Note: the PDK is modified. The flow below ran on ASAP7 with modified .lib files, in which the cells' delays, pin capacitances and power were randomly rescaled. The results are therefore not those of the original ASAP7. The other PDK files (.lef, .gds, wire RC) are unchanged.

File: config.mk
export PLATFORM = asap7
export DESIGN_NAME = ad7763_cfg_sequencer
export DESIGN_NICKNAME = d
export VERILOG_FILES = /design/src/rtl/ad7763_cfg_sequencer.sv
export SDC_FILE = /design/constraint.sdc
export NUM_CORES = 1
export LEC_CHECK = 0
export ABC_AREA = 1
export BUFFER_PORTS_ARGS = -buffer_cell BUFx4_ASAP7_75t_R
export CAP_MARGIN = 5
export CORE_MARGIN = 1
export CORE_UTILIZATION = 45
export CORNER = TC
export CTS_CLUSTER_SIZE = 24
export DETAILED_ROUTE_END_ITERATION = 10
export PLACE_DENSITY = 0.65
export SLEW_MARGIN = 20
export SYNTH_ARGS = -nofsm -noshare
export SYNTH_HDL_FRONTEND = slang
export SYNTH_SLANG_ARGS = --single-unit
export TC_NLDM_LIB_FILES = /design/modified/asap7sc7p5t_AO_RVT_TT_nldm_211120.lib /design/modified/asap7sc7p5t_INVBUF_RVT_TT_nldm_220122.lib /design/modified/asap7sc7p5t_OA_RVT_TT_nldm_211120.lib /design/modified/asap7sc7p5t_SIMPLE_RVT_TT_nldm_211120.lib /design/modified/asap7sc7p5t_SEQ_RVT_TT_nldm_220123.lib
File: constraint.sdc
# times in ps, capacitances in fF
create_clock -name aclk -period 805 [get_ports aclk]
set_input_delay 80.5 -clock aclk [delete_from_list [all_inputs] [get_ports aclk]]
set_output_delay 80.5 -clock aclk [all_outputs]
set_load 2 [all_outputs]
File: src/rtl/ad7763_cfg_sequencer.sv
// AD7763 register-write sequencer: queues 32-bit {addr,data} words and shifts each one
// out on SDI/FSIN, synchronised to the end of a DRDY frame, with a DRDY timeout guard.
module ad7763_cfg_sequencer #(
   parameter int FIFO_DEPTH   = 4,
   parameter int GAP_CYCLES   = 8,
   parameter int DRDY_TIMEOUT = 1024
) (
   input  logic        aclk,
   input  logic        rst,
   input  logic [31:0] s_cmd_tdata,
   input  logic        s_cmd_tvalid,
   output logic        s_cmd_tready,
   input  logic        adc_dreadyn,
   output logic        adc_fsin,
   output logic        adc_sdi,
   output logic        busy,
   output logic [15:0] wr_count,
   output logic        timeout,
   input  logic        timeout_clr
);
   localparam int AW = $clog2(FIFO_DEPTH);
   localparam int TW = $clog2(DRDY_TIMEOUT + 1);
   localparam int GW = $clog2(GAP_CYCLES + 1);
   localparam logic [TW-1:0] TO_LAST  = TW'(DRDY_TIMEOUT - 1);
   localparam logic [GW-1:0] GAP_LAST = GW'(GAP_CYCLES - 1);
   localparam logic [AW:0]   PTR_ONE  = (AW+1)'(1);

   typedef enum logic [1:0] {IDLE, WAIT_DRDY, SHIFT, GAP} state_t;

   state_t        state_q, state_d;
   logic [31:0]   mem_q [FIFO_DEPTH];
   logic [AW:0]   wr_ptr_q, rd_ptr_q;
   logic          ready_en_q;
   logic          fifo_empty, fifo_full, push, pop;
   logic [31:0]   fifo_head;
   logic          drdy_q, drdy_prev_q, frame_end;
   logic [31:0]   shreg_q, shreg_d;
   logic [5:0]    bit_cnt_q, bit_cnt_d;
   logic [TW-1:0] to_cnt_q, to_cnt_d;
   logic [GW-1:0] gap_cnt_q, gap_cnt_d;
   logic          fsin_q, fsin_d, sdi_q, sdi_d;
   logic [15:0]   wr_count_q, wr_count_d;
   logic          timeout_q, set_timeout;

   // Extra pointer MSB distinguishes full from empty when the index bits match.
   assign fifo_empty   = (wr_ptr_q == rd_ptr_q);
   assign fifo_full    = (wr_ptr_q[AW] != rd_ptr_q[AW]) && (wr_ptr_q[AW-1:0] == rd_ptr_q[AW-1:0]);
   assign s_cmd_tready = ready_en_q & ~fifo_full & ~rst;
   assign push         = s_cmd_tvalid & s_cmd_tready;
   assign fifo_head    = mem_q[rd_ptr_q[AW-1:0]];
   assign frame_end    = drdy_q & ~drdy_prev_q;

   always_comb begin
      state_d     = state_q;
      shreg_d     = shreg_q;
      bit_cnt_d   = bit_cnt_q;
      to_cnt_d    = to_cnt_q;
      gap_cnt_d   = gap_cnt_q;
      wr_count_d  = wr_count_q;
      fsin_d      = 1'b1;
      sdi_d       = 1'b0;
      pop         = 1'b0;
      set_timeout = 1'b0;
      case (state_q)
         IDLE: begin
            if (!fifo_empty) begin
               state_d  = WAIT_DRDY;
               to_cnt_d = '0;
            end
         end
         WAIT_DRDY: begin
            if (frame_end) begin
               pop       = 1'b1;
               fsin_d    = 1'b0;
               sdi_d     = fifo_head[31];
               shreg_d   = {fifo_head[30:0], 1'b0};
               bit_cnt_d = 6'd1;
               state_d   = SHIFT;
            end else if (to_cnt_q == TO_LAST) begin
               pop         = 1'b1;
               set_timeout = 1'b1;
               state_d     = IDLE;
            end else begin
               to_cnt_d = to_cnt_q + TW'(1);
            end
         end
         SHIFT: begin
            if (bit_cnt_q == 6'd32) begin
               wr_count_d = wr_count_q + 16'd1;
               gap_cnt_d  = '0;
               state_d    = GAP;
            end else begin
               sdi_d     = shreg_q[31];
               shreg_d   = {shreg_q[30:0], 1'b0};
               bit_cnt_d = bit_cnt_q + 6'd1;
            end
         end
         GAP: begin
            if (gap_cnt_q == GAP_LAST) state_d = IDLE;
            else                       gap_cnt_d = gap_cnt_q + GW'(1);
         end
         default: state_d = IDLE;
      endcase
   end

   always_ff @(posedge aclk) begin
      if (rst) begin
         state_q     <= IDLE;
         wr_ptr_q    <= '0;
         rd_ptr_q    <= '0;
         ready_en_q  <= 1'b0;
         drdy_q      <= 1'b1;
         drdy_prev_q <= 1'b1;
         shreg_q     <= '0;
         bit_cnt_q   <= '0;
         to_cnt_q    <= '0;
         gap_cnt_q   <= '0;
         fsin_q      <= 1'b1;
         sdi_q       <= 1'b0;
         wr_count_q  <= '0;
         timeout_q   <= 1'b0;
      end else begin
         state_q     <= state_d;
         ready_en_q  <= 1'b1;
         drdy_q      <= adc_dreadyn;
         drdy_prev_q <= drdy_q;
         shreg_q     <= shreg_d;
         bit_cnt_q   <= bit_cnt_d;
         to_cnt_q    <= to_cnt_d;
         gap_cnt_q   <= gap_cnt_d;
         fsin_q      <= fsin_d;
         sdi_q       <= sdi_d;
         wr_count_q  <= wr_count_d;
         if (push) wr_ptr_q <= wr_ptr_q + PTR_ONE;
         if (pop)  rd_ptr_q <= rd_ptr_q + PTR_ONE;
         if (set_timeout)      timeout_q <= 1'b1;
         else if (timeout_clr) timeout_q <= 1'b0;
      end
   end

   // Storage has no reset; emptiness is defined purely by the pointers.
   always_ff @(posedge aclk) begin
      if (push) mem_q[wr_ptr_q[AW-1:0]] <= s_cmd_tdata;
   end

   assign adc_fsin = fsin_q;
   assign adc_sdi  = sdi_q;
   assign busy     = !fifo_empty || (state_q != IDLE);
   assign wr_count = wr_count_q;
   assign timeout  = timeout_q;
endmodule

File: asap7_excerpts/config.mk
# From asap7/config.mk (excerpt)
# A value set with ?= is a default, which the design's own settings replace.
export DONT_USE_CELLS          = *x1p*_ASAP7* *xp*_ASAP7*
export DONT_USE_CELLS          += SDF* ICG*
export MIN_ROUTING_LAYER       ?= M2
export MIN_CLK_ROUTING_LAYER   ?= M4
export MAX_ROUTING_LAYER       ?= M7
File: asap7_excerpts/tech.lef
# From asap7/lef/asap7_tech_1x_201209.lef (excerpt)
LAYER M2
  TYPE ROUTING ;
  DIRECTION HORIZONTAL ;
  WIDTH 0.018 ;
  PITCH 0.045 0.036 ;
END M2
LAYER M3
  TYPE ROUTING ;
  DIRECTION VERTICAL ;
  PITCH 0.036 ;
  WIDTH 0.018 ;
END M3
LAYER M4
  TYPE ROUTING ;
  DIRECTION HORIZONTAL ;
  PITCH 0.048 ;
  WIDTH 0.024 ;
END M4
LAYER M5
  TYPE ROUTING ;
  DIRECTION VERTICAL ;
  PITCH 0.048 ;
  WIDTH 0.024 ;
END M5
LAYER M6
  TYPE ROUTING ;
  DIRECTION HORIZONTAL ;
  PITCH 0.064 ;
  WIDTH 0.032 ;
END M6
LAYER M7
  TYPE ROUTING ;
  DIRECTION VERTICAL ;
  PITCH 0.064 ;
  WIDTH 0.032 ;
  TYPE ROUTING ;
  DIRECTION VERTICAL ;
END M7
# From asap7/lef/asap7sc7p5t_28_R_1x_220121a.lef (excerpt)
SITE asap7sc7p5t
  CLASS CORE ;
  SIZE 0.054 BY 0.270 ;
END asap7sc7p5t
File: asap7_excerpts/setRC.tcl
# From asap7/setRC.tcl (excerpt)
# Resistance in kohm and capacitance in fF, per um of wire. Final timing uses extracted values instead.
set_layer_rc -layer M2 -resistance 4.62311E-02 -capacitance 1.84542E-01
set_layer_rc -layer M3 -resistance 3.63251E-02 -capacitance 1.53955E-01
set_layer_rc -layer M4 -resistance 2.03083E-02 -capacitance 1.89434E-01
set_layer_rc -layer M5 -resistance 1.93005E-02 -capacitance 1.71593E-01
set_layer_rc -layer M6 -resistance 1.18619E-02 -capacitance 1.76146E-01
set_layer_rc -layer M7 -resistance 1.25311E-02 -capacitance 1.47030E-01
set_wire_rc -signal -resistance 3.23151E-02 -capacitance 1.73323E-01
set_wire_rc -clock -resistance 5.13971E-02 -capacitance 1.44549E-01
File: asap7_excerpts/modified/cells.lib
/* Modified .lib (not the original ASAP7 values) */
/* An excerpt, not the whole library; the values are the modified ones that the flow read. Cells:
   for some kinds of gate, the type with the most total area after synthesis (run 1). It also covers
   part of the worst setup path after synthesis (run 1). Delay tables are given for some arcs of
   that path, cut to the rows and columns near its slews and loads. The other tables are samples,
   cut to their first index points. All files have the units and conditions of the first. Other
   cells, attributes and tables are omitted. */
/* /design/modified/asap7sc7p5t_AO_RVT_TT_nldm_211120.lib (modified) */
library (asap7sc7p5t_AO_RVT_TT_nldm_211120) {
  delay_model : table_lookup;
  capacitive_load_unit (1,ff);
  leakage_power_unit : "1pW";
  time_unit : "1ps";
  voltage_unit : "1V";
  input_threshold_pct_fall : 50;
  input_threshold_pct_rise : 50;
  nom_voltage : 0.7;
  output_threshold_pct_fall : 50;
  output_threshold_pct_rise : 50;
  slew_lower_threshold_pct_fall : 10;
  slew_lower_threshold_pct_rise : 10;
  slew_upper_threshold_pct_fall : 90;
  slew_upper_threshold_pct_rise : 90;
  lu_table_template (delay_template_7x7_x1) {
    variable_1 : input_net_transition;
    variable_2 : total_output_net_capacitance;
  }
  power_lut_template (power_template_7x7_x1) {
    variable_1 : input_transition_time;
    variable_2 : total_output_net_capacitance;
  }
  cell (AO21x1_ASAP7_75t_R) {
    area : 0.08748;
    leakage_power () {
      value : 149.24;
    }
    pin (Y) {
      direction : output;
      function : "(A1 * A2) + (B)";
      timing () {
        related_pin : "A1";
        timing_sense : positive_unate;
        timing_type : combinational;
        cell_rise (delay_template_7x7_x1) {
          index_1 ("5, 10, 20");
          index_2 ("0.72, 1.44");
          values ( \
            "25.9159, 31.0025", \
            "27.6379, 32.7221", \
            "30.8011, 35.8906" \
          );
        }
      }
      internal_power () {
        related_pin : "B";
        when : "(!A1 * !A2)";
        rise_power (power_template_7x7_x1) {
          index_1 ("5, 10");
          index_2 ("0.72, 1.44");
          values ( \
            "0.120276, 0.1251", \
            "0.115325, 0.119877" \
          );
        }
      }
    }
    pin (A1) {
      direction : input;
      capacitance : 0.400338;
      rise_capacitance : 0.400338;
      fall_capacitance : 0.394185;
    }
    pin (A2) {
      direction : input;
      capacitance : 0.410414;
      rise_capacitance : 0.410414;
      fall_capacitance : 0.410119;
    }
    pin (B) {
      direction : input;
      capacitance : 0.410931;
      rise_capacitance : 0.406447;
      fall_capacitance : 0.410931;
    }
  }
}
/* /design/modified/asap7sc7p5t_INVBUF_RVT_TT_nldm_220122.lib (modified) */
library (asap7sc7p5t_INVBUF_RVT_TT_nldm_211120) {
  lu_table_template (delay_template_7x7_x1) {
    variable_1 : input_net_transition;
    variable_2 : total_output_net_capacitance;
  }
  cell (BUFx12f_ASAP7_75t_R) {
    area : 0.26244;
    leakage_power () {
      value : 671.207;
    }
    pin (Y) {
      direction : output;
      function : "A";
    }
    pin (A) {
      direction : input;
      capacitance : 2.50688;
      rise_capacitance : 2.50688;
      fall_capacitance : 2.50531;
    }
  }
  cell (BUFx3_ASAP7_75t_R) {
    area : 0.08748;
    pin (Y) {
      direction : output;
      function : "A";
      timing () {
        related_pin : "A";
        timing_sense : positive_unate;
        timing_type : combinational;
        cell_fall (delay_template_7x7_x1) {
          index_1 ("10, 20, 40");
          index_2 ("2.88, 5.76, 11.52");
          values ( \
            "31.6723, 37.4583, 47.7341", \
            "37.3241, 43.0781, 53.0932", \
            "47.0587, 53.0036, 63.3176" \
          );
        }
      }
    }
    pin (A) {
      direction : input;
      capacitance : 0.673661;
      rise_capacitance : 0.673661;
      fall_capacitance : 0.673636;
    }
  }
  cell (INVx1_ASAP7_75t_R) {
    area : 0.04374;
    leakage_power () {
      value : 62.4137;
    }
    pin (Y) {
      direction : output;
      function : "!A";
    }
    pin (A) {
      direction : input;
      capacitance : 0.471145;
      rise_capacitance : 0.471145;
      fall_capacitance : 0.470932;
    }
  }
  cell (INVx2_ASAP7_75t_R) {
    area : 0.05832;
    pin (Y) {
      direction : output;
      function : "!A";
      timing () {
        related_pin : "A";
        timing_sense : negative_unate;
        timing_type : combinational;
        cell_rise (delay_template_7x7_x1) {
          index_1 ("20, 40, 80");
          index_2 ("2.88, 5.76");
          values ( \
            "26.5264, 37.1971", \
            "35.9495, 49.782", \
            "48.7643, 68.1995" \
          );
        }
      }
    }
    pin (A) {
      direction : input;
      capacitance : 0.906536;
      rise_capacitance : 0.906536;
      fall_capacitance : 0.905624;
    }
  }
}
/* /design/modified/asap7sc7p5t_OA_RVT_TT_nldm_211120.lib (modified) */
library (asap7sc7p5t_OA_RVT_TT_nldm_211120) {
  lu_table_template (delay_template_7x7_x1) {
    variable_1 : input_net_transition;
    variable_2 : total_output_net_capacitance;
  }
  power_lut_template (power_template_7x7_x1) {
    variable_1 : input_transition_time;
    variable_2 : total_output_net_capacitance;
  }
  cell (OAI21x1_ASAP7_75t_R) {
    area : 0.11664;
    leakage_power () {
      value : 222.735;
    }
    pin (Y) {
      direction : output;
      function : "(!A1 * !A2) + (!B)";
      timing () {
        related_pin : "A1";
        timing_sense : negative_unate;
        timing_type : combinational;
        cell_fall (delay_template_7x7_x1) {
          index_1 ("40, 80");
          index_2 ("1.44, 2.88");
          values ( \
            "20.5852, 27.3412", \
            "26.0856, 34.6807" \
          );
        }
      }
      internal_power () {
        related_pin : "B";
        when : "(!A1 * A2)";
        rise_power (power_template_7x7_x1) {
          index_1 ("5, 10");
          index_2 ("0.72, 1.44");
          values ( \
            "0.244812, 0.247441", \
            "0.237681, 0.242443" \
          );
        }
      }
    }
    pin (A1) {
      direction : input;
      capacitance : 0.956664;
      rise_capacitance : 0.956664;
      fall_capacitance : 0.943463;
    }
    pin (A2) {
      direction : input;
      capacitance : 0.819147;
      rise_capacitance : 0.819147;
      fall_capacitance : 0.819083;
    }
    pin (B) {
      direction : input;
      capacitance : 1.07559;
      rise_capacitance : 1.07375;
      fall_capacitance : 1.07559;
    }
  }
}
/* /design/modified/asap7sc7p5t_SIMPLE_RVT_TT_nldm_211120.lib (modified) */
library (asap7sc7p5t_SIMPLE_RVT_TT_nldm_211120) {
  lu_table_template (delay_template_7x7_x1) {
    variable_1 : input_net_transition;
    variable_2 : total_output_net_capacitance;
  }
  cell (AND2x2_ASAP7_75t_R) {
    area : 0.08748;
    leakage_power () {
      value : 215.692;
    }
    pin (Y) {
      direction : output;
      function : "(A * B)";
      timing () {
        related_pin : "B";
        timing_sense : positive_unate;
        timing_type : combinational;
        cell_rise (delay_template_7x7_x1) {
          index_1 ("20, 40");
          index_2 ("1.44, 2.88");
          values ( \
            "25.7764, 29.6057", \
            "31.2286, 35.1515" \
          );
        }
      }
    }
    pin (A) {
      direction : input;
      capacitance : 0.454326;
      rise_capacitance : 0.454326;
      fall_capacitance : 0.441897;
    }
    pin (B) {
      direction : input;
      capacitance : 0.494743;
      rise_capacitance : 0.494463;
      fall_capacitance : 0.494743;
    }
  }
  cell (NAND2x1_ASAP7_75t_R) {
    area : 0.08748;
    leakage_power () {
      value : 91.2355;
    }
    pin (Y) {
      direction : output;
      function : "(!A) + (!B)";
      timing () {
        related_pin : "A";
        timing_sense : negative_unate;
        timing_type : combinational;
        cell_rise (delay_template_7x7_x1) {
          index_1 ("5, 10");
          index_2 ("0.72, 1.44, 2.88");
          values ( \
            "18.1599, 23.3473, 33.4649", \
            "21.1619, 26.5195, 36.6033" \
          );
        }
      }
    }
    pin (A) {
      direction : input;
      capacitance : 0.871361;
      rise_capacitance : 0.871361;
      fall_capacitance : 0.839494;
    }
    pin (B) {
      direction : input;
      capacitance : 0.871491;
      rise_capacitance : 0.870182;
      fall_capacitance : 0.871491;
    }
  }
  cell (NOR2x1_ASAP7_75t_R) {
    area : 0.08748;
    leakage_power () {
      value : 110.785;
    }
    pin (Y) {
      direction : output;
      function : "(!A * !B)";
    }
    pin (A) {
      direction : input;
      capacitance : 1.04141;
      rise_capacitance : 1.00229;
      fall_capacitance : 1.04141;
    }
    pin (B) {
      direction : input;
      capacitance : 1.05787;
      rise_capacitance : 1.05787;
      fall_capacitance : 1.0553;
    }
  }
  cell (NOR2x2_ASAP7_75t_R) {
    area : 0.1458;
    pin (Y) {
      direction : output;
      function : "(!A * !B)";
      timing () {
        related_pin : "B";
        timing_sense : negative_unate;
        timing_type : combinational;
        cell_fall (delay_template_7x7_x1) {
          index_1 ("40, 80");
          index_2 ("5.76, 11.52, 23.04");
          values ( \
            "32.6651, 45.3933, 68.561", \
            "43.7519, 60.6203, 86.7187" \
          );
        }
      }
    }
    pin (A) {
      direction : input;
      capacitance : 2.00802;
      rise_capacitance : 1.93715;
      fall_capacitance : 2.00802;
    }
    pin (B) {
      direction : input;
      capacitance : 2.13286;
      rise_capacitance : 2.13286;
      fall_capacitance : 2.12526;
    }
  }
  cell (XOR2x2_ASAP7_75t_R) {
    area : 0.16038;
    leakage_power () {
      value : 258.439;
    }
    pin (Y) {
      direction : output;
      function : "(A * !B) + (!A * B)";
      timing () {
        related_pin : "A";
        timing_sense : positive_unate;
        timing_type : combinational;
        when : "!B";
        cell_rise (delay_template_7x7_x1) {
          index_1 ("5, 10");
          index_2 ("1.44, 2.88, 5.76");
          values ( \
            "38.0756, 44.533, 55.6", \
            "40.0695, 46.5225, 57.5894" \
          );
        }
      }
    }
    pin (A) {
      direction : input;
      capacitance : 0.810337;
      rise_capacitance : 0.738449;
      fall_capacitance : 0.810337;
    }
    pin (B) {
      direction : input;
      capacitance : 0.855387;
      rise_capacitance : 0.855387;
      fall_capacitance : 0.848617;
    }
  }
}
/* /design/modified/asap7sc7p5t_SEQ_RVT_TT_nldm_220123.lib (modified) */
library (asap7sc7p5t_SEQ_RVT_TT_nldm_220123) {
  lu_table_template (delay_template_7x7) {
    variable_1 : input_net_transition;
    variable_2 : total_output_net_capacitance;
  }
  power_lut_template (passive_power_template_7x1) {
    variable_1 : input_transition_time;
  }
  cell (DFFHQNx1_ASAP7_75t_R) {
    area : 0.2916;
    leakage_power () {
      value : 346.903;
    }
    pin (QN) {
      direction : output;
      function : "IQN";
      timing () {
        related_pin : "CLK";
        timing_sense : non_unate;
        timing_type : rising_edge;
        cell_fall (delay_template_7x7) {
          index_1 ("5, 10");
          index_2 ("1.44, 2.88, 5.76, 11.52");
          values ( \
            "56.7046, 66.0183, 79.9357, 103.043", \
            "58.6505, 67.9651, 81.883, 104.985" \
          );
        }
      }
    }
    pin (CLK) {
      direction : input;
      capacitance : 0.469989;
      rise_capacitance : 0.469722;
      fall_capacitance : 0.469989;
      internal_power () {
        when : "(!D * !QN)";
        fall_power (passive_power_template_7x1) {
          index_1 ("5, 10, 20");
          values ( \
            "0.441854, 0.439212, 0.43467" \
          );
        }
      }
    }
    pin (D) {
      direction : input;
      capacitance : 0.553234;
      rise_capacitance : 0.553234;
      fall_capacitance : 0.550149;
    }
    ff (IQN,IQNN) {
      clocked_on : "CLK";
      next_state : "!D";
    }
  }
}
The following results are with the modified .lib, not the original.
### Word-level counts from Yosys, hierarchy flattened

Memories as Yosys holds them, arrays and structs flattened. A register that Yosys moved wholly into a read port is not among the register bits.
Cells that the tools add are included.

| storage, ports and cells | value |
|---|---|
| bits in registers | 83 |
| RAM bits | 128 |
| input bits | 37 |
| memories kept | 1 |

Memories:

| memory | depth | width | rd ports | clocked after memory_dff | write ports | line | source |
|---|---|---|---|---|---|---|---|
| mem_q | 4 | 32 | 1 | 1 | 1 | 31 | `logic [31:0] mem_q [FIFO_DEPTH];` |

| cells by class | value |
|---|---|
| reduce and logical (&&, ||, !) cells | 15 |
| equal/unequal tests | 18 |
| bitwise operators | 8 |
| add/subtract/negate cells | 6 |
| multiplexer cells | 35 |

Operators with widths:

| kind | count |
|---|---|
| 2-to-1 mux 32 bit | 2 |
| case mux 32 bit (2 select lines) | 1 |
| 2-to-1 mux 11 bit | 3 |
| case mux 11 bit (2 select lines) | 1 |
| adder 16 x 1 -> 16 bit, second input constant | 1 |
| inequality test 2 bit, second input constant | 8 |
| 2-to-1 mux 2 bit | 7 |
| 2-to-1 mux 1 bit | 13 |
| 2-to-1 mux 6 bit | 2 |
| case mux 6 bit (2 select lines) | 1 |
| adder 11 x 1 -> 11 bit, second input constant | 1 |
| == test 11 x 10 -> 1 bit, second input constant | 1 |
| nonzero test 2 bit | 5 |
| 2-to-1 mux 4 bit | 2 |
| case mux 2 bit (4 select lines) | 1 |
| case mux 4 bit (2 select lines) | 1 |
| AND reduction 4 bit | 2 |
| adder 3 x 1 -> 3 bit, second input constant | 2 |
| adder 6 x 1 -> 6 bit, second input constant | 1 |
| == test 6 bit, second input constant | 1 |
| AND reduction 3 bit | 2 |
| adder 4 x 1 -> 4 bit, second input constant | 1 |
| AND 1 bit | 4 |
| == test 2 bit, second input constant | 2 |
| other kinds (14) | 17 |

### Logic depth before layout (Yosys ltp)

Gate-level depths: netlist (run 1).

| logic depth | value |
|---|---|
| word-level depth | 8 |
| gate-level depth with buffers | 10 |
| gate-level depth less buffers | 8 |

### Worst setup path after synthesis (run 1)

OpenSTA, ideal clock, no wires.

| timing path | value |
|---|---|
| kind | register to register |
| start | reg state_q[0] |
| end | reg shreg_q[1] |
| library setup time | 21.4 ps |
| path buffers | 2 |
| required time | 783.6 ps |
| stages on the path, launching flop included | 9 |
| arrival | 362.0 ps |
| clock period less this slack | 383.5 ps |
| slack | 421.5 ps |
| cell sequence | DFFHQNx1 -> INVx2 -> NOR2x2 -> INVx3 -> OAI21x1 -> BUFx3 -> BUFx3 -> OAI22x1 -> AND2x2 |

| on the way | value |
|---|---|
| word-level cells in the longest chain between the ends | 3 |

RTL lines:

| what | line | source |
|---|---|---|
| start, declared | 30 | `state_t state_q, state_d;` |
| start signal, assigned | 123 | `state_q <= state_d;` |
| == test 2 bit / == test 2 x 1 -> 1 bit (equally long branches) | 64 | `case (state_q)` |
| inequality test 2 bit (no line) / nonzero test 2 bit (equally long branches) | n/a |  |
| AND reduction 3 bit (no line) | n/a |  |
| end signal, assigned | 127 | `shreg_q <= shreg_d;` |
| end, declared | 37 | `logic [31:0] shreg_q, shreg_d;` |

Parallel ways exist; a longest one is shown, timed or not.
A chain may end at the register's enable or synchronous reset.

### Final worst setup path (run 1)

| timing path | value |
|---|---|
| start | reg state_q[1] |
| end | reg bit_cnt_q[5] |

| on the way | value |
|---|---|
| word-level cells in the longest chain between the ends | 3 |

RTL lines:

| what | line | source |
|---|---|---|
| == test 2 bit / == test 2 x 1 -> 1 bit (equally long branches) | 64 |  |
| inequality test 2 bit (no line) / nonzero test 2 bit (equally long branches) | n/a |  |
| AND reduction 3 bit (no line) | n/a |  |
| end signal, assigned | 128 | `bit_cnt_q <= bit_cnt_d;` |
| end, declared | 38 | `logic [5:0] bit_cnt_q, bit_cnt_d;` |

Parallel ways exist; a longest one is shown, timed or not.

### Cells and area after synthesis (run 1), for the excerpt's cell types

Instances and area:

| cell | count | total area (um2) |
|---|---|---|
| DFFHQNx1 | 212 | 61.819 |
| OAI21x1 | 160 | 18.662 |
| AO21x1 | 138 | 12.072 |
| NOR2x1 | 100 | 8.748 |
| NAND2x1 | 94 | 8.223 |
| AND2x2 | 92 | 8.048 |
| BUFx12f | 16 | 4.199 |
| INVx1 | 63 | 2.756 |
| BUFx3 | 16 | 1.400 |
| NOR2x2 | 3 | 0.437 |
| XOR2x2 | 2 | 0.321 |
| INVx2 | 4 | 0.233 |
| other types (15) | 281 | 29.422 |
| all cells | 1,181 | 156.341 |

### Worst setup path after synthesis (run 1), arc by arc

OpenSTA, ideal clock, no wires.

| launch | value |
|---|---|
| kind | register to register |
| launch clock arrival | 0.0 ps |

Arcs:

| cell | arc | edges | input slew (ps) | fanout | output load (fF) | arc delay (ps) | arrival at the output (ps) |
|---|---|---|---|---|---|---|---|
| DFFHQNx1 | CLK->QN | rise->fall | 0.0 | 6 | 5.61 | 77.2 | 77.2 |
| INVx2 | A->Y | fall->rise | 58.4 | 3 | 3.20 | 43.7 | 120.9 |
| NOR2x2 | B->Y | rise->fall | 50.5 | 10 | 6.42 | 37.2 | 158.1 |
| INVx3 | A->Y | fall->rise | 41.3 | 7 | 4.06 | 35.5 | 193.6 |
| OAI21x1 | A1->Y | rise->fall | 40.3 | 3 | 2.15 | 24.0 | 217.6 |
| BUFx3 | A->Y | fall->fall | 34.6 | 10 | 5.05 | 48.9 | 266.4 |
| BUFx3 | A->Y | fall->fall | 25.5 | 10 | 6.74 | 47.6 | 314.0 |
| OAI22x1 | B1->Y | fall->rise | 30.6 | 1 | 0.49 | 22.0 | 336.0 |
| AND2x2 | B->Y | rise->rise | 29.7 | 1 | 0.55 | 26.0 | 362.0 |

| end of the path | value |
|---|---|
| arrival | 362.0 ps |
| required time | 783.6 ps |
| slack | 421.5 ps |

The following results are with the modified .lib, not the original.
==> out/qor.txt, run 1 <==
Outcome -> completed
Total Routing Usage GR -> 7.56%
Highest achievable clock rate -> 1650 MHz
Mean post-synth cell area -> 0.132 sq um
Clock net sink count -> 212
Total DRC errors in the routed layout -> 0
DR pass1 iterations -> 4
Worst voltage drop across the vdd grid -> 0.00138 V
Clock buffers created by TritonCTS -> 25
Detailed router's first-iteration violation count -> 191
Clock slew at reported path FFs -> 26 ps
Die Wd -> 20.6 um
Clk_skew -> 12.0 ps
Post-synth ARST share -> 0%
Routed wire length per instance -> 1.84 um
Quantity of I/O buffers inserted on ports -> 57
Initial cell density of the core -> 45.8%
Routability congestion estimate -> 0.523
DR vias -> 9714
Total count of max-transition violations in the final report -> 0
Vertical extent of the die -> 20.6 um
Max clock buf depth -> 3
Mapped Area -> 156 sq um
Post-Synthesis Cells -> 1181
Cell area power density -> 3900 nW/um^2
Setup TNS -> 0 ps
Final setup fails -> 0
Root buffer cell -> BUFx4
Share of the clock period used by the worst path -> 75.1%
Crit-path slowest cell -> INVx2
Maximum number of pins on one net before global-route repair -> 65
Layout Area Growth over Synthesis -> 9.25%
Clock tree from TritonCTS -> built
DP HPWL -> 1600 um
Tightest slew margin relative to the limit -> 28.3%
Worst hold path class -> in -> reg
Fraction of layout instances using a drive strength above 1 -> 32.9%
Number of nets produced by synthesis -> 1218
Class of the most critical setup path -> reg -> reg
Via count of the first global-routing pass -> 9223
Core Footprint -> 341 sq um
Routed wire length -> 2640 um
Antenna Violating Nets Remaining -> 0
Die footprint -> 426 sq um
Residual overflow from global routing -> 0
H-tree lvl count -> 1
Standby leakage power -> 219 nW
Final min period -> 604 ps
Latest clock arrival within the worst-skew pair -> 165 ps
Slowest Stage Delay on Critical Path -> 173 ps
Total Nets Final -> 1320
Worst EP arrival -> 762 ps
Distinct cell type count after synthesis -> 27
Critical path cell sequence -> INVx3 -> NOR2x2 -> NAND2x2 -> OAI21x1 -> INVx2 -> NOR2x1 -> OA21x2
Setup crit start kind -> flip-flop
Final Hold Violating Endpoints -> 0
Sequential element share of the synthesized area -> 39.5%
RSZ-0062 raised after global routing -> false
Number of warnings issued by yosys -> 1
Primary flip-flop cell chosen by synthesis mapping -> DFFHQNx1
Ant. Diodes -> 0
Maximum fanout along the worst path -> 32
Total I/O pin count -> 58
Via/cell ratio -> 6.76
Crit path required time -> 962 ps
Number of maximum-capacitance violations -> 0
Number of storage elements in the synthesis netlist -> 212
Count of standard-cell rows -> 68
Slew at the pin with the worst max-slew slack -> 229 ps
Global-route wire length before repair -> 4360 um
Worst Hold Slack -> 11.3 ps
Capturing element type of the critical path -> flip-flop
-- metrics by stage --
step / cells / setup WS [ps] / cell area (sq um) / util, % / total power, mW
6_report: 1438 / 201 / 171 / 50.1 / 0.665
5_1_grt: 1438 / 175 / 171 / 50.1 / 0.689
4_1_cts: 1429 / 207 / 170 / 49.9 / 0.670
3_5_place_dp: 1307 / 216 / 158 / 46.3 / 0.403
3_3_place_gp: 1307 / 222 / 158 / 46.3 / 0.402
2_1_floorplan: 1181 / 422 / 156 / - / 0.386
-- what timing repair did --
action,CTS,global route
endpoints found under the hold margin,132,29
setup buffers,0,0
hold buffers,76,9
gates resized for setup,0,0
-- placed cells by master, fill, tap and decap left out, types with 43 or more instances in the layout --
| master | count |
|---|---|
| BUFx2 | 85 |
| OAI21x1 | 160 |
| AND2x2 | 92 |
| OA21x2 | 80 |
| AO21x1 | 138 |
| AND3x1 | 64 |
| DFFHQNx1 | 211 |
| NAND2x1 | 94 |
| NAND2x2 | 43 |
| NOR2x1 | 100 |
| INVx1 | 68 |
| BUFx4 | 60 |
-- path summary, 6_finish.rpt --
path	from	to	cells after the start	slack (ps)
setup / recovery	state_q[1]	bit_cnt_q[5]	7	201
setup reg to reg	state_q[1]	bit_cnt_q[5]	7	201
hold / removal	s_cmd_tdata[31]	mem_q[1][31]	4	11
hold reg to reg	mem_q[0][25]	mem_q[0][25]	1	58
-- worst max-delay path: cells and delay by family, from the launching register on --
family	cells	cell delay [ps]
AND/OR/NAND/NOR	3	147
AO/OA/AOI/OAI	2	136
buffers and inverters	2	214
flip-flops	1	96
-- synth_stat cells (27+ instances only) --
library cell / number / area (sq um)
NAND2x2: 43 / 6.27
NAND2x1: 94 / 8.22
OAI21x1: 160 / 18.7
INVx1: 63 / 2.76
NOR2x1: 100 / 8.75
AND3x1: 64 / 5.60
OA21x2: 80 / 8.16
DFFHQNx1: 212 / 61.8
BUFx2: 44 / 3.21
AO21x1: 138 / 12.1
AND2x2: 92 / 8.05
AOI21x1: 27 / 3.15
-- layer usage --
layer  GRT usage [%]  routed length [um]
M2              18.6                1190
M3              15.2                1240
M4              1.32                 137
M5              1.59                  74
M6                 0                   0
M7                 0                   0
-- power breakdown --
| part | internal, mW | leakage (nW) | switching [mW] |
|---|---|---|---|
| Sequential | 0.283 | 70.9 | 0.0219 |
| Combinational | 0.0516 | 141 | 0.0426 |
| Clock | 0.153 | 7.14 | 0.113 |
| Total | 0.488 | 219 | 0.177 |
-- registers in the layout, summed over array words and instances (netlist names), named ones only --
register,cells
ready_en_q,1
timeout,1
rd_ptr_q,3
adc_sdi,1
drdy_q,1
adc_fsin,1
wr_count,16
to_cnt_q,11
gap_cnt_q,4
wr_ptr_q,3
mem_q,128
shreg_q,31
bit_cnt_q,6
state_q,2
drdy_prev_q,1
-- cell families after synthesis --
logic type,Yosys count,synth area share (%)
AO/OA/AOI/OAI,411,27.4
XOR/XNOR,3,0.308
buffers and inverters,147,7.82
flip-flops,212,39.5
AND/OR/NAND/NOR,408,24.9
-- area by class of cell --
| cell class | instances | area [sq um] |
|---|---|---|
| clock inverter | 13 | 1.01 |
| timing repair buffer | 153 | 13.0 |
| multi-input combinational | 822 | 82.3 |
| fill | 1779 | 170 |
| clock buffer | 33 | 5.55 |
| sequential | 212 | 61.8 |
| inverter | 69 | 3.18 |
| tap | 136 | 3.97 |
Power figures use the tool's default switching activity.
==> run 2: changes to the inputs <==
--- a/config.mk
+++ b/config.mk
@@ -13,7 +13,7 @@
 export CORNER = TC
 export CTS_CLUSTER_SIZE = 24
 export DETAILED_ROUTE_END_ITERATION = 10
-export PLACE_DENSITY = 0.65
+export PLACE_DENSITY = 0.67
 export SLEW_MARGIN = 20
 export SYNTH_ARGS = -nofsm -noshare
 export SYNTH_HDL_FRONTEND = slang
==> constraint.sdc (replaced) <==
# times in ps, capacitances in fF
create_clock -name aclk -period 540 [get_ports aclk]
set_input_delay 54 -clock aclk [delete_from_list [all_inputs] [get_ports aclk]]
set_output_delay 54 -clock aclk [all_outputs]
set_load 2 [all_outputs]
The following results are with the modified .lib, not the original.
==> run 2 against run 1 <==
Total power grew 50%. First-iteration DRC count shrank 13%. Critical endpoint is now busy. Clock power grew 52%. Register-to-register slack lost 170 ps. Setup slack lost 180 ps. Cell count grew 0.83%. Flip-flop and latch count is the same. Die area is the same. Sequential power grew 49%. Non-clock buffer count grew 10.
==> out/qor.txt, run 2 (synthesis gave the netlist of run 1 again) <==
Outcome -> completed
Cell type group with the largest total delay on the critical path -> buffers and inverters
Latest clock arrival within the worst-skew pair -> 169 ps
Final min period -> 518 ps
Highest achievable clock rate -> 1930 MHz
Final instance area -> 173 sq um
Total Nets Final -> 1331
Critical path cell sequence -> BUFx12f -> AND2x2 -> OAI21x1 -> NOR2x1 -> INVx1 -> BUFx4
Layout Area Growth over Synthesis -> 10.5%
Slew at the pin with the worst max-slew slack -> 246 ps
Number of maximum-capacitance violations -> 0
Most common library cell in the layout ignoring fill and taps -> DFFHQNx1
Total of fill cells in the finished design -> 1766
Total power -> 1.00 mW
Maximum number of pins on one net before global-route repair -> 65
DP HPWL -> 1620 um
Crit-path slowest cell -> DFFHQNx2
Final Hold Violating Endpoints -> 0
H-tree lvl count -> 1
Die footprint -> 426 sq um
Setup crit start kind -> flip-flop
Clock tree from TritonCTS -> built
RSZ-0062 raised after global routing -> false
Number of flip-flops under the largest register name -> 128
Clk_skew -> 15.2 ps
Vertical extent of the die -> 20.6 um
Capturing element type of the critical path -> output pin
Class of the most critical setup path -> reg -> out
Proportion of power drawn by combinational gates -> 14.3%
Global-route wire length before repair -> 4350 um
Total count of max-transition violations in the final report -> 0
Quantity of I/O buffers inserted on ports -> 57
Count of standard-cell rows -> 68
DR pass1 iterations -> 3
Tightest slew margin relative to the limit -> 23.2%
Leading cell types in the layout, fill and taps excluded -> DFFHQNx1, OAI21x1, AO21x1
Worst hold path class -> in -> reg
Cell area power density -> 5790 nW/um^2
Setup slack of the critical path after layout -> 22.3 ps
Total DRC errors in the routed layout -> 0
Switching part of the total power -> 26.8%
Final design utilization -> 50.6%
Ant. Diodes -> 0
Clock buffers created by TritonCTS -> 26
Crit path buffers/inverters -> 3
DR vias -> 9842
Worst EP arrival -> 464 ps
Total Routing Usage GR -> 7.53%
Final setup fails -> 0
Share of the clock period used by the worst path -> 95.9%
Core Footprint -> 341 sq um
Internal power summed over all cells -> 0.732 mW
Worst voltage drop across the vdd grid -> 0.00165 V
Clock net sink count -> 212
Maximum fanout along the worst path -> 16
Standby leakage power -> 223 nW
Crit path required time -> 486 ps
Via count of the first global-routing pass -> 9285
Detailed router's first-iteration violation count -> 166
Slowest Stage Delay on Critical Path -> 85 ps
Sequential group share of total power -> 45.4%
Root buffer cell -> BUFx4
Total placed instance area -> 159 sq um
Max clock buf depth -> 3
Post-Place Setup Slack -> 65.8 ps
Routed wire length -> 2620 um
Total I/O pin count -> 58
Antenna Violating Nets Remaining -> 0
Routability congestion estimate -> 0.533
Cell total after placement -> 1313
Residual overflow from global routing -> 0
Power dissipated by switching net loads -> 0.268 mW
Worst Hold Slack -> 9.00 ps
Initial cell density of the core -> 45.8%
Via/cell ratio -> 6.79
Clock slew at reported path FFs -> 27 ps
Setup TNS -> 0 ps
Cell Count, Final, Fillers Out -> 1450
Routed wire length per instance -> 1.81 um
Fraction of layout instances using a drive strength above 1 -> 33.4%
Die Wd -> 20.6 um
Clock share of power -> 40.3%
run 2: changes by cell type in the layout (fill, tap and decap cells not counted):
cell / change
CKINVDCx10: +1
INVx3: -1
BUFx2: +2
BUFx12f: +3
DFFHQNx1: -1
INVx1: +3
BUFx3: +1
BUFx6f: +4
INVx4: -1
DFFHQNx2: +1
run 2: power by group through the flow:
| stage | sequential [mW] | clock, mW | combinational (mW) |
|---|---|---|---|
| finish | 0.454 | 0.403 | 0.143 |
| CTS | 0.455 | 0.408 | 0.141 |
| global placement | 0.469 | 0 | 0.129 |
| global route | 0.458 | 0.424 | 0.152 |
| detailed placement | 0.470 | 0 | 0.131 |
| floorplan | 0.466 | 0 | 0.109 |
run 2: routing by layer:
metal	global-route usage, %	routed length [um]	vias to the layer above
M7	0	0	-
M2	17.9	1120	5349
M3	15.5	1270	295
M6	0	0	0
M4	1.59	151	67
M5	1.56	76	0
M1	-	-	4131
run 2: path summary, 6_finish.rpt:
path / cells past startpoint / end / slack, ps / from
hold / removal: 7 / wr_ptr_q[0] / 9 / rst
setup reg to reg: 8 / shreg_q[5] / 34 / state_q[0]
setup / recovery: 6 / busy / 22 / state_q[0]
hold reg to reg: 1 / mem_q[0][0] / 58 / mem_q[0][0]
run 2: repair_timing:
action,4_1_cts,5_1_grt
gates cloned,1,0
endpoints found under the setup margin,1,1
gates resized for setup,4,1
hold endpoints to repair,133,27
hold buffers,70,16
setup buffers,0,2
run 2: cell type report:
class | count | area (sq um) | share of cell area, %
well taps | 136 | 3.97 | 2.30
repair buffers | 163 | 14.6 | 8.44
clock buffers | 33 | 5.55 | 3.22
clock inverters | 15 | 1.33 | 0.768
flip-flops and latches | 212 | 61.8 | 35.8
inverters | 69 | 3.18 | 1.84
multi-input cells | 822 | 82.3 | 47.6
run 2: worst min-delay path, stage by stage:
cell	delay, ps
BUFx4	31
NOR2x1	14
OAI21x1	14
NOR2x2	23
AND2x2	28
OAI21x1	13
INVx1	14
